**config.mk**
```make
export PLATFORM = asap7
export DESIGN_NAME = qc_ldpc_sraa_encoder
export DESIGN_NICKNAME = d
export VERILOG_FILES = /design/src/rtl/qc_ldpc_sraa_encoder.sv
export SDC_FILE = /design/constraint.sdc
export NUM_CORES = 1
export LEC_CHECK = 0
export ABC_AREA = 1
export ABC_CLOCK_PERIOD_IN_PS = 270
export BUFFER_PORTS_ARGS = -buffer_cell BUFx4_ASAP7_75t_R
export CORE_MARGIN = 1
export CORE_UTILIZATION = 52
export CORNER = TC
export DETAILED_ROUTE_END_ITERATION = 8
export PLACE_DENSITY = 0.79
export SYNTH_ARGS = -nofsm -noshare
export SYNTH_HDL_FRONTEND = slang
export SYNTH_SLANG_ARGS = --single-unit
```
**constraint.sdc**
```tcl
# times in ps, capacitances in fF
create_clock -name clk -period 270 [get_ports clk]
set_input_delay 27 -clock clk [delete_from_list [all_inputs] [get_ports clk]]
set_output_delay 27 -clock clk [all_outputs]
set_load 3 [all_outputs]
```
**src/rtl/qc_ldpc_sraa_encoder.sv**
```systemverilog
// Serial-input systematic QC-LDPC parity encoder: one shift-register-adder-accumulator lane per parity block-column.
// Each accepted info bit XORs every lane's current circulant row into its accumulator, then rotates that row.
module qc_ldpc_sraa_encoder #(
  parameter int CIRC  = 32,
  parameter int K_BLK = 2,
  parameter int P_BLK = 1
) (
  input  logic                           clk,
  input  logic                           rst,
  input  logic                           start,
  input  logic [K_BLK*P_BLK*CIRC-1:0]    g_rows,
  input  logic                           info_valid,
  input  logic                           info_bit,
  output logic                           info_ready,
  output logic [P_BLK*CIRC-1:0]          parity_vec,
  output logic                           busy,
  output logic                           done
);

  localparam int RW = $clog2(CIRC);
  localparam int BW = (K_BLK > 1) ? $clog2(K_BLK) : 1;
  localparam logic [RW-1:0] ROW_LAST = RW'(CIRC - 1);
  localparam logic [BW-1:0] BLK_LAST = BW'(K_BLK - 1);

  typedef enum logic [1:0] {
    S_IDLE = 2'd0,
    S_RUN  = 2'd1,
    S_DONE = 2'd2
  } state_t;

  state_t                            state_q, state_d;
  logic [K_BLK*P_BLK*CIRC-1:0]       g_q, g_d;
  logic [P_BLK-1:0][CIRC-1:0]        row_q, row_d;
  logic [P_BLK*CIRC-1:0]             parity_q, parity_d;
  logic [RW-1:0]                     row_cnt_q, row_cnt_d;
  logic [BW-1:0]                     blk_cnt_q, blk_cnt_d;
  logic [BW-1:0]                     blk_nxt;

  logic start_acc;
  logic accept;
  logic row_last;
  logic blk_last;

  assign start_acc = (state_q == S_IDLE) && start;
  assign accept    = (state_q == S_RUN) && info_valid;
  assign row_last  = (row_cnt_q == ROW_LAST);
  assign blk_last  = (blk_cnt_q == BLK_LAST);
  assign blk_nxt   = blk_cnt_q + 1'b1;

  always_ff @(posedge clk or posedge rst) begin
    if (rst) begin
      state_q <= S_IDLE;
    end else begin
      state_q <= state_d;
    end
  end

  always_comb begin
    state_d = state_q;
    case (state_q)
      S_IDLE: begin
        if (start) begin
          state_d = S_RUN;
        end
      end
      S_RUN: begin
        if (accept && row_last && blk_last) begin
          state_d = S_DONE;
        end
      end
      S_DONE: begin
        state_d = S_IDLE;
      end
      default: begin
        state_d = S_IDLE;
      end
    endcase
  end

  always_comb begin
    info_ready = 1'b0;
    busy       = 1'b0;
    done       = 1'b0;
    case (state_q)
      S_RUN: begin
        info_ready = 1'b1;
        busy       = 1'b1;
      end
      S_DONE: begin
        busy = 1'b1;
        done = 1'b1;
      end
      default: begin
        info_ready = 1'b0;
      end
    endcase
  end

  // Datapath next-state: frame load on start, accumulate-and-rotate on accept.
  always_comb begin
    g_d       = g_q;
    row_d     = row_q;
    parity_d  = parity_q;
    row_cnt_d = row_cnt_q;
    blk_cnt_d = blk_cnt_q;

    if (start_acc) begin
      g_d       = g_rows;
      parity_d  = '0;
      row_cnt_d = '0;
      blk_cnt_d = '0;
      for (int j = 0; j < P_BLK; j++) begin
        row_d[j] = g_rows[j*CIRC +: CIRC];
      end
    end else if (accept) begin
      for (int j = 0; j < P_BLK; j++) begin
        parity_d[j*CIRC +: CIRC] = parity_q[j*CIRC +: CIRC] ^ ({CIRC{info_bit}} & row_q[j]);
        row_d[j] = {row_q[j][CIRC-2:0], row_q[j][CIRC-1]};
      end
      if (row_last) begin
        row_cnt_d = '0;
        if (!blk_last) begin
          blk_cnt_d = blk_nxt;
          // Next block-row is loaded on the same edge so the bit stream never bubbles.
          for (int b = 1; b < K_BLK; b++) begin
            if (blk_nxt == BW'(b)) begin
              for (int j = 0; j < P_BLK; j++) begin
                row_d[j] = g_q[(b*P_BLK + j)*CIRC +: CIRC];
              end
            end
          end
        end
      end else begin
        row_cnt_d = row_cnt_q + 1'b1;
      end
    end
  end

  always_ff @(posedge clk or posedge rst) begin
    if (rst) begin
      g_q       <= '0;
      row_q     <= '0;
      parity_q  <= '0;
      row_cnt_q <= '0;
      blk_cnt_q <= '0;
    end else begin
      g_q       <= g_d;
      row_q     <= row_d;
      parity_q  <= parity_d;
      row_cnt_q <= row_cnt_d;
      blk_cnt_q <= blk_cnt_d;
    end
  end

  assign parity_vec = parity_q;

endmodule

```
* Word-level counts from Yosys, hierarchy flattened *
Index checks and enable logic that the tools add are counted.

cells by class
  $mul = 0
  $lt $le $gt $ge = 0
  $add $sub $neg = 2
  bitwise logic cells = 2
  reduce and logical (&&, ||, !) cells = 10
  equality and inequality tests = 5
  div/mod/pow operators = 0
  multiplexer cells = 20
  shifts and indexed selects = 0

operators by type and width
  kind                                                                   number
  32-bit two-way mux                                                     7
  32-bit bitwise AND                                                     1
  32-bit XOR                                                             1
  5-bit two-way mux                                                      3
  1-bit two-way mux                                                      7
  5-bit by 1-bit adder with 5-bit output, second input constant          1
  5-bit equality test, second input constant                             1
  1-bit logical AND                                                      4
  2-bit two-way mux                                                      2
  2-bit case mux with 2 select lines                                     1
  2-bit AND reduction                                                    2
  2-bit nonzero test                                                     2
  2-bit by 1-bit equality test with 1-bit output, second input constant  1
  2-bit equality test, second input constant                             1
  2-bit logical NOT                                                      1
  2-bit by 1-bit != test with 1-bit output, second input constant        1
  2-bit != test, second input constant                                   1
  2-bit OR reduction                                                     1
  1-bit adder, second input constant                                     1

storage, ports and cells
  bits in writable memories = 0
  bits in latches = 0
  memories kept = 0
  bits in registers = 136
  bits of input ports = 69
  word-level logic and storage cells = 45
  output and inout port bits = 35
  memory bits (read-only) = 0

* Depth between registers and ports, before layout *
Gate-level depths: netlist of the first run.

  word-level depth = 6
  mapped depth = 8

* Least setup slack after synthesis of the first run *
OpenSTA, ideal clock, no wires.

  kind = reg-to-reg
  start = reg row_cnt_q[1]
  end = reg row_q[22] (netlist bit)
  stages on the path, launching flop included = 7
  period minus slack after synthesis = 241.9 ps
  arrival time = 218.0 ps
  slack = 28.1 ps
  path through = DFFASRHQNx1 NOR2x1 NAND2x1 NOR2x1 BUFx2 AO21x1 OAI21x1

between the ends
  cells in the longest elaborated chain, start to end = 4

RTL lines
  item                    RTL line  source
  start, declared         35        logic [RW-1:0] row_cnt_q, row_cnt_d;
  start signal, assigned  150       row_cnt_q <= row_cnt_d;
  5-bit equality test     46        assign row_last = (row_cnt_q == ROW_LAST);
  32-bit two-way mux      120       if (row_last) begin
  32-bit two-way mux      115       end else if (accept) begin
  32-bit two-way mux      107       if (start_acc) begin
  end signal, assigned    148       row_q <= row_d;
  end, declared           33        logic [P_BLK-1:0][CIRC-1:0] row_q, row_d;

Every way passes these cells. The select of a mux whose other input is x is not followed.
A chain may end at the register's enable or synchronous reset.

* Worst setup path after layout of the first run *
  start = reg state_q[0]
  end = reg row_cnt_q[4]

between the ends
  cells in the longest elaborated chain, start to end = 3

RTL lines
  item                                                                                        RTL line  source
  start, declared                                                                             31        state_t state_q, state_d;
  start signal, assigned                                                                      54        state_q <= state_d;
  2-bit by 1-bit equality test with 1-bit output / 2-bit logical NOT (equally long branches)  45, 44
  1-bit logical AND (on tied branches)                                                        45, 44
  2-bit nonzero test (no line) / 5-bit two-way mux (equally long branches)                    n/a

Parallel ways exist; a longest one is shown, timed or not.

==> out/qor.yml, run 1 <==
outcome: "completed"
path_cells: "INVx2, AND3x1, NOR2x2, BUFx6f, NAND2x1, OAI21x1"
power_mw: 1.915
slew_headroom_pct: 65.75
required_ps: 329
crit_path_max_fanout: 42
fin_tns_setup_ps: 0
synth_flop_cell: "DFFASRHQNx1"
grt_pass1_wl_mm: 3.027
synth_top_area_share_pct: 44.95
holdWs_ps: 5.814
drv_slew: 0
grt_max_degree: 61
cts_setup_buffers: 0
worstPathArrival_ps: 325
cts_tree: "done"
min_from: "g_rows[41]"
crit_type: "register to register"
ys_warn_count: 1
netlist_area_um2: 87.70
avgSynthCellArea_um2: 0.1355
die_w_um: 14.99
cts_buffers: 9
die_area_um2: 224.6
dp_hpwl_mm: 1.303
drc: 0
dpl.cell_count: 925
clock-root-buffer: "BUFx4"
ir_drop_mv: 5.018
rsz0062_at_grt: "no"
yosysMostFrequentCell: "DFFASRHQNx1"
grt_pass1_vias: 6497
period_needed_ps: 266.0
setup_ws_ps: 4.012
vias_per_cell: 6.600
crit_buf_inv: 2
cts_buffer_depth: 2
globalplace.congestion: 0.5304
final_nets: 1009
hold_violations: 0
drt_iter0_drc: 219
drv_cap: 0
min_path_cells: 3
rr_startpoint: "state_q[0]"
grt_usage_pct: 10.22
post-route-util_pct: 68.87
cts.sinks: 104
worst_pin_slew_ps: 109.6
stdcell_count: 1037
rr_worst_depth: 6
yosys-top-cells-area: "DFFASRHQNx1 45%, OAI21x1 14%, AO21x1 9.9%"
critPathTopFamily: "simple AND/OR/NAND/NOR gates"
ys_seq_area_share_pct: 44.95
port_buffers: 103
hold_class: "primary input to register"
max_freq_ghz: 3.760
htreeDepth: 3
diodes: 0
final_cell_area_um2: 113.3
wl_mm: 1.859
r2r-end: "row_cnt_q[4]"
clkLatencyLatePin_ps: 67
synth_cell_types: 18
postPlaceCellArea_um2: 104.4
yosys.area.top_type: "DFFASRHQNx1"
async_reset_ff_share_pct: 100.0
p_leak_nw: 84.69
synth_seq_cells: 104
p_per_area_mw_per_mm2: 16910
hold_end: "g_q[41]"
wl_per_cell_um: 1.793
initial_utilization_pct: 53.32
reg2reg_slack_ps: 4
synthCells: 647
drive_above_1_share_pct: 29.37
dr.pass1.iters: 4
cp-end-kind: "register"
setup_viol: 0
synth_common_cells: "104 x DFFASRHQNx1, 102 x OAI21x1, 99 x AO21x1"
cts.reportedPaths.clkPinSlew_ps: 29
io_pins: 104
die_h_um: 14.99
vias: 6844
setup.worst_path.start_class: "register"
pre_cts_ws_ps: 22.03
crit_path_max_incr_delay_ps: 68
fin_crit_sh_pct: 98.51
rows: 47
slowest_stage: "DFFASRHQNx1"
area_growth_pct: 29.14
fin_skew_ps: 4.444
detail-route-antenna-nets: 0
overflow: 0
core_um2: 164.5
how the worst max path moves through the flow:
stage,end,depth (start not counted),startpoint
finish,row_cnt_q[4],6,state_q[0]
global route,busy,4,state_q[1]
CTS,busy,4,state_q[1]
detailed placement,g_q[44],5,state_q[0]
global placement,g_q[46],5,state_q[0]
floorplan,row_q[22],6,row_cnt_q[1]
cell usage in the layout (no fill, tap or decap), drive strengths merged:
cell type / count
NOR2: 42
OR3: 32
NAND2: 41
AND3: 35
BUF: 236
AOI21: 35
OR2: 1
TIEHI: 104
INV: 76
OAI21: 102
AO21: 99
NOR3: 1
DFFASRHQN: 104
AND2: 35
cells by family after synthesis:
group,after synthesis,synth area share (%)
AOI/OAI and AO/OA,236,28.10
buffers and inverters,119,8.096
DFF,104,44.95
and+or+nand+nor,187,18.80
other,1,0.04988
routing by layer:
| layer | wire length (um) | global-route usage [%] | vias up | share of wire, % |
|---|---|---|---|---|
| M2 | 624 | 22.54 | 3675 | 34 |
| M1 | - | - | 2608 | - |
| M6 | 0 | 0 | 0 | 0 |
| M7 | 0 | 0 | - | 0 |
| M5 | 96 | 4.254 | 0 | 5.2 |
| M4 | 182 | 2.219 | 79 | 9.8 |
| M3 | 956 | 20.97 | 482 | 51 |
state kept, by name, indices dropped and copies added, names as in the netlist:
| signal | cells |
|---|---|
| blk_cnt_q | 1 |
| g_q | 32 |
| parity_vec | 32 |
| row_cnt_q | 5 |
| row_q | 32 |
| state_q | 2 |
worst reg2reg max path: cells and delay by family (launching register included):
kind                   cells  stage delay, ps
DFF                        1              68
buffers and inverters      2              60
AOI/OAI and AO/OA          1              15
and+or+nand+nor            3             115
power breakdown:
part           switching (mW)  internal [mW]
logic                   0.490          0.425
registers               0.108          0.640
clock network           0.145          0.107
total                   0.743           1.17
final cells by class:
cell class	instances	area [um2]
inverter	74	3.281
tap	94	2.741
sequential	104	39.42
tie	104	4.549
clock inverter	2	0.1458
multi-input combinational	423	41.19
clock buffer	12	1.502
timing repair buffer	224	20.43
fill	805	51.21
repair_timing:
action	in CTS	in global routing
endpoints found under the setup margin	0	1
hold buffers	80	18
resized for setup	0	1
hold endpoints to repair	85	18
Power figures use the tool's default switching activity.
==> inputs of run 2 (changes only) <==
--- a/config.mk
+++ b/config.mk
@@ -12,6 +12,7 @@
 export CORE_UTILIZATION = 52
 export CORNER = TC
 export DETAILED_ROUTE_END_ITERATION = 8
+export HOLD_SLACK_MARGIN = 10.0
 export PLACE_DENSITY = 0.79
 export SYNTH_ARGS = -nofsm -noshare
 export SYNTH_HDL_FRONTEND = slang
==> run 2 against run 1 <==
Effect of this change: setup slack improved by 1.2 ps; sequential share of layout area fell by 0.067 points; hold slack improved by 11 ps; clock skew barely moved; first-iteration DRC count rose by 7.3%; sequential power barely moved; die area did not move; non-clock buffer count rose by 3; clock power barely moved; combinational power barely moved; fmax rose by 0.44%; count of clock-buffer cells in the layout did not move; critical path type unchanged; critical endpoint is now row_cnt_q[3].
==> out/qor.yml, run 2 (same netlist as run 1, synthesis figures left out) <==
outcome: "completed"  # unchanged
cts.reportedPaths.clkPinSlew_ps: 29  # about the same
dpl.cell_count: 925  # unchanged
p_per_area_mw_per_mm2: 16880  # was 16910 mW/mm2
die_h_um: 14.99  # unchanged
clkLatencyLatePin_ps: 66  # was 67 ps
vias: 6851  # was 6844
dp_hpwl_mm: 1.303  # unchanged
worstPathArrival_ps: 324  # was 325 ps
cts_tree: "done"  # unchanged
max_freq_ghz: 3.776  # was 3.760 GHz
required_ps: 329  # about the same
rows: 47  # unchanged
route.layer.m2.wl_um: 616  # was 624 um
setup.worst_path.start_class: "register"  # unchanged
stdcell_count: 1040  # was 1037
drv_cap: 0  # unchanged
cp-end-kind: "register"  # unchanged
cts_setup_buffers: 0  # unchanged
port_buffers: 103  # unchanged
period_needed_ps: 264.8  # was 266.0 ps
core_um2: 164.5  # unchanged
drive_above_1_share_pct: 29.60  # was 29.37%
fin_tns_setup_ps: 0  # unchanged
htreeDepth: 3  # unchanged
grt_pass1_wl_mm: 3.067  # was 3.027 mm
p_leak_nw: 84.89  # was 84.69 nW
cts_buffer_depth: 2  # unchanged
grt_max_degree: 61  # unchanged
m4_wirelength_um: 187  # was 182 um
holdWs_ps: 16.72  # was 5.814 ps
hold_violations: 0  # unchanged
wl_per_cell_um: 1.769  # was 1.793 um
area_growth_pct: 29.39  # was 29.14%
rsz0062_at_grt: "no"  # unchanged
drv_slew: 0  # unchanged
hold_class: "primary input to register"  # unchanged
grt_pass1_vias: 6644  # was 6497
drt_iter0_drc: 235  # was 219
clock-root-buffer: "BUFx4"  # unchanged
cts.sinks: 104  # unchanged
mostFrequentLayoutCell: "BUFx4"  # unchanged
vias_per_cell: 6.588  # was 6.600
detail-route-antenna-nets: 0  # unchanged
final_cell_area_um2: 113.5  # was 113.3 um2
die_w_um: 14.99  # unchanged
dr.pass1.iters: 4  # unchanged
postPlaceCellArea_um2: 104.4  # unchanged
drc: 0  # unchanged
crit_path_max_fanout: 42  # unchanged
fin_crit_sh_pct: 98.08  # was 98.51%
multi_input_area_um2: 41.19  # unchanged
worst_pin_slew_ps: 105.8  # was 109.6 ps
cts_buffers: 9  # unchanged
layout_common_cells: "112 x BUFx4, 104 x DFFASRHQNx1, 104 x TIEHIx1, 102 x OAI21x1, 101 x BUFx2"  # was 112 x BUFx4, 104 x DFFASRHQNx1, 104 x TIEHIx1, 102 x OAI21x1, 99 x AO21x1
overflow: 0  # unchanged
io_pins: 104  # unchanged
final_nets: 1012  # was 1009
setup_viol: 0  # unchanged
initial_utilization_pct: 53.32  # unchanged
slew_headroom_pct: 66.93  # was 65.75%
ir_drop_mv: 5.036  # was 5.018 mV
grt_usage_pct: 10.34  # was 10.22%
wl_mm: 1.840  # was 1.859 mm
globalplace.congestion: 0.5304  # unchanged
wl_m3_um: 952  # was 956 um
die_area_um2: 224.6  # unchanged
fin_skew_ps: 4.459  # was 4.444 ps
crit_type: "register to register"  # unchanged
post-route-util_pct: 69.00  # was 68.87%
regArea_um2: 39.42  # unchanged
diodes: 0  # unchanged
fillers: 806  # was 805
-- run 2: changes by cell type in the layout (fill, tap and decap cells not counted) --
cell	change
BUFx2	+3
-- run 2: timing repair --
action                                  CTS  global route
gates resized for setup                   0             1
endpoints found under the setup margin    0             1
hold buffers                            101             0
endpoints found under the hold margin    88             0
-- run 2: final cells by class --
type	instances	area share (%)
sequential	104	34.74
timing repair buffer	227	18.19
tie	104	4.009
inverter	74	2.891
multi-input combinational	423	36.30
tap	94	2.416
clock inverter	2	0.1285
clock buffer	12	1.323
-- run 2: final timing paths --
| kind | cells after the start | from | end | slack [ps] |
|---|---|---|---|---|
| setup / recovery | 6 | state_q[0] | row_cnt_q[3] | 5 |
| hold / removal | 5 | g_rows[8] | row_q[8] | 17 |
| setup reg to reg | 6 | state_q[0] | row_cnt_q[3] | 5 |
| hold reg to reg | 2 | g_q[54] | g_q[54] | 75 |
| max in group asynchronous | 6 | rst | parity_vec[16] | 146 |
| min in group asynchronous | 5 | rst | parity_vec[13] | 28 |
-- run 2: power breakdown --
part	total, mW	internal, mW	switching (mW)	leakage [nW]
sequential	0.748	0.640	0.107	17.1
combinational	0.916	0.426	0.490	65.7
clock	0.252	0.107	0.145	2.08
-- run 2: worst max-delay path, stage by stage, from the launching register on --
cell         delay (ps)
DFFASRHQNx1          68
INVx2                18
AND3x1               38
NOR2x2               22
BUFx6f               42
NAND2x1              33
OAI21x1              15
-- run 2: layer usage --
metal | global-route usage [%] | up-vias | share of wire [%]
M1 | - | 2614 | -
M3 | 21.51 | 489 | 52
M7 | 0 | - | 0
M2 | 22.84 | 3671 | 33
M4 | 2.237 | 77 | 10
M6 | 0 | 0 | 0
M5 | 3.890 | 0 | 4.5
-- run 2: metrics by stage --
step	worst slack, ps	total power [mW]
global route	3.988	1.985
detailed placement	22.03	1.650
global placement	25.89	1.629
CTS	5.152	1.919
finish	5.189	1.915
floorplan	28.06	1.442
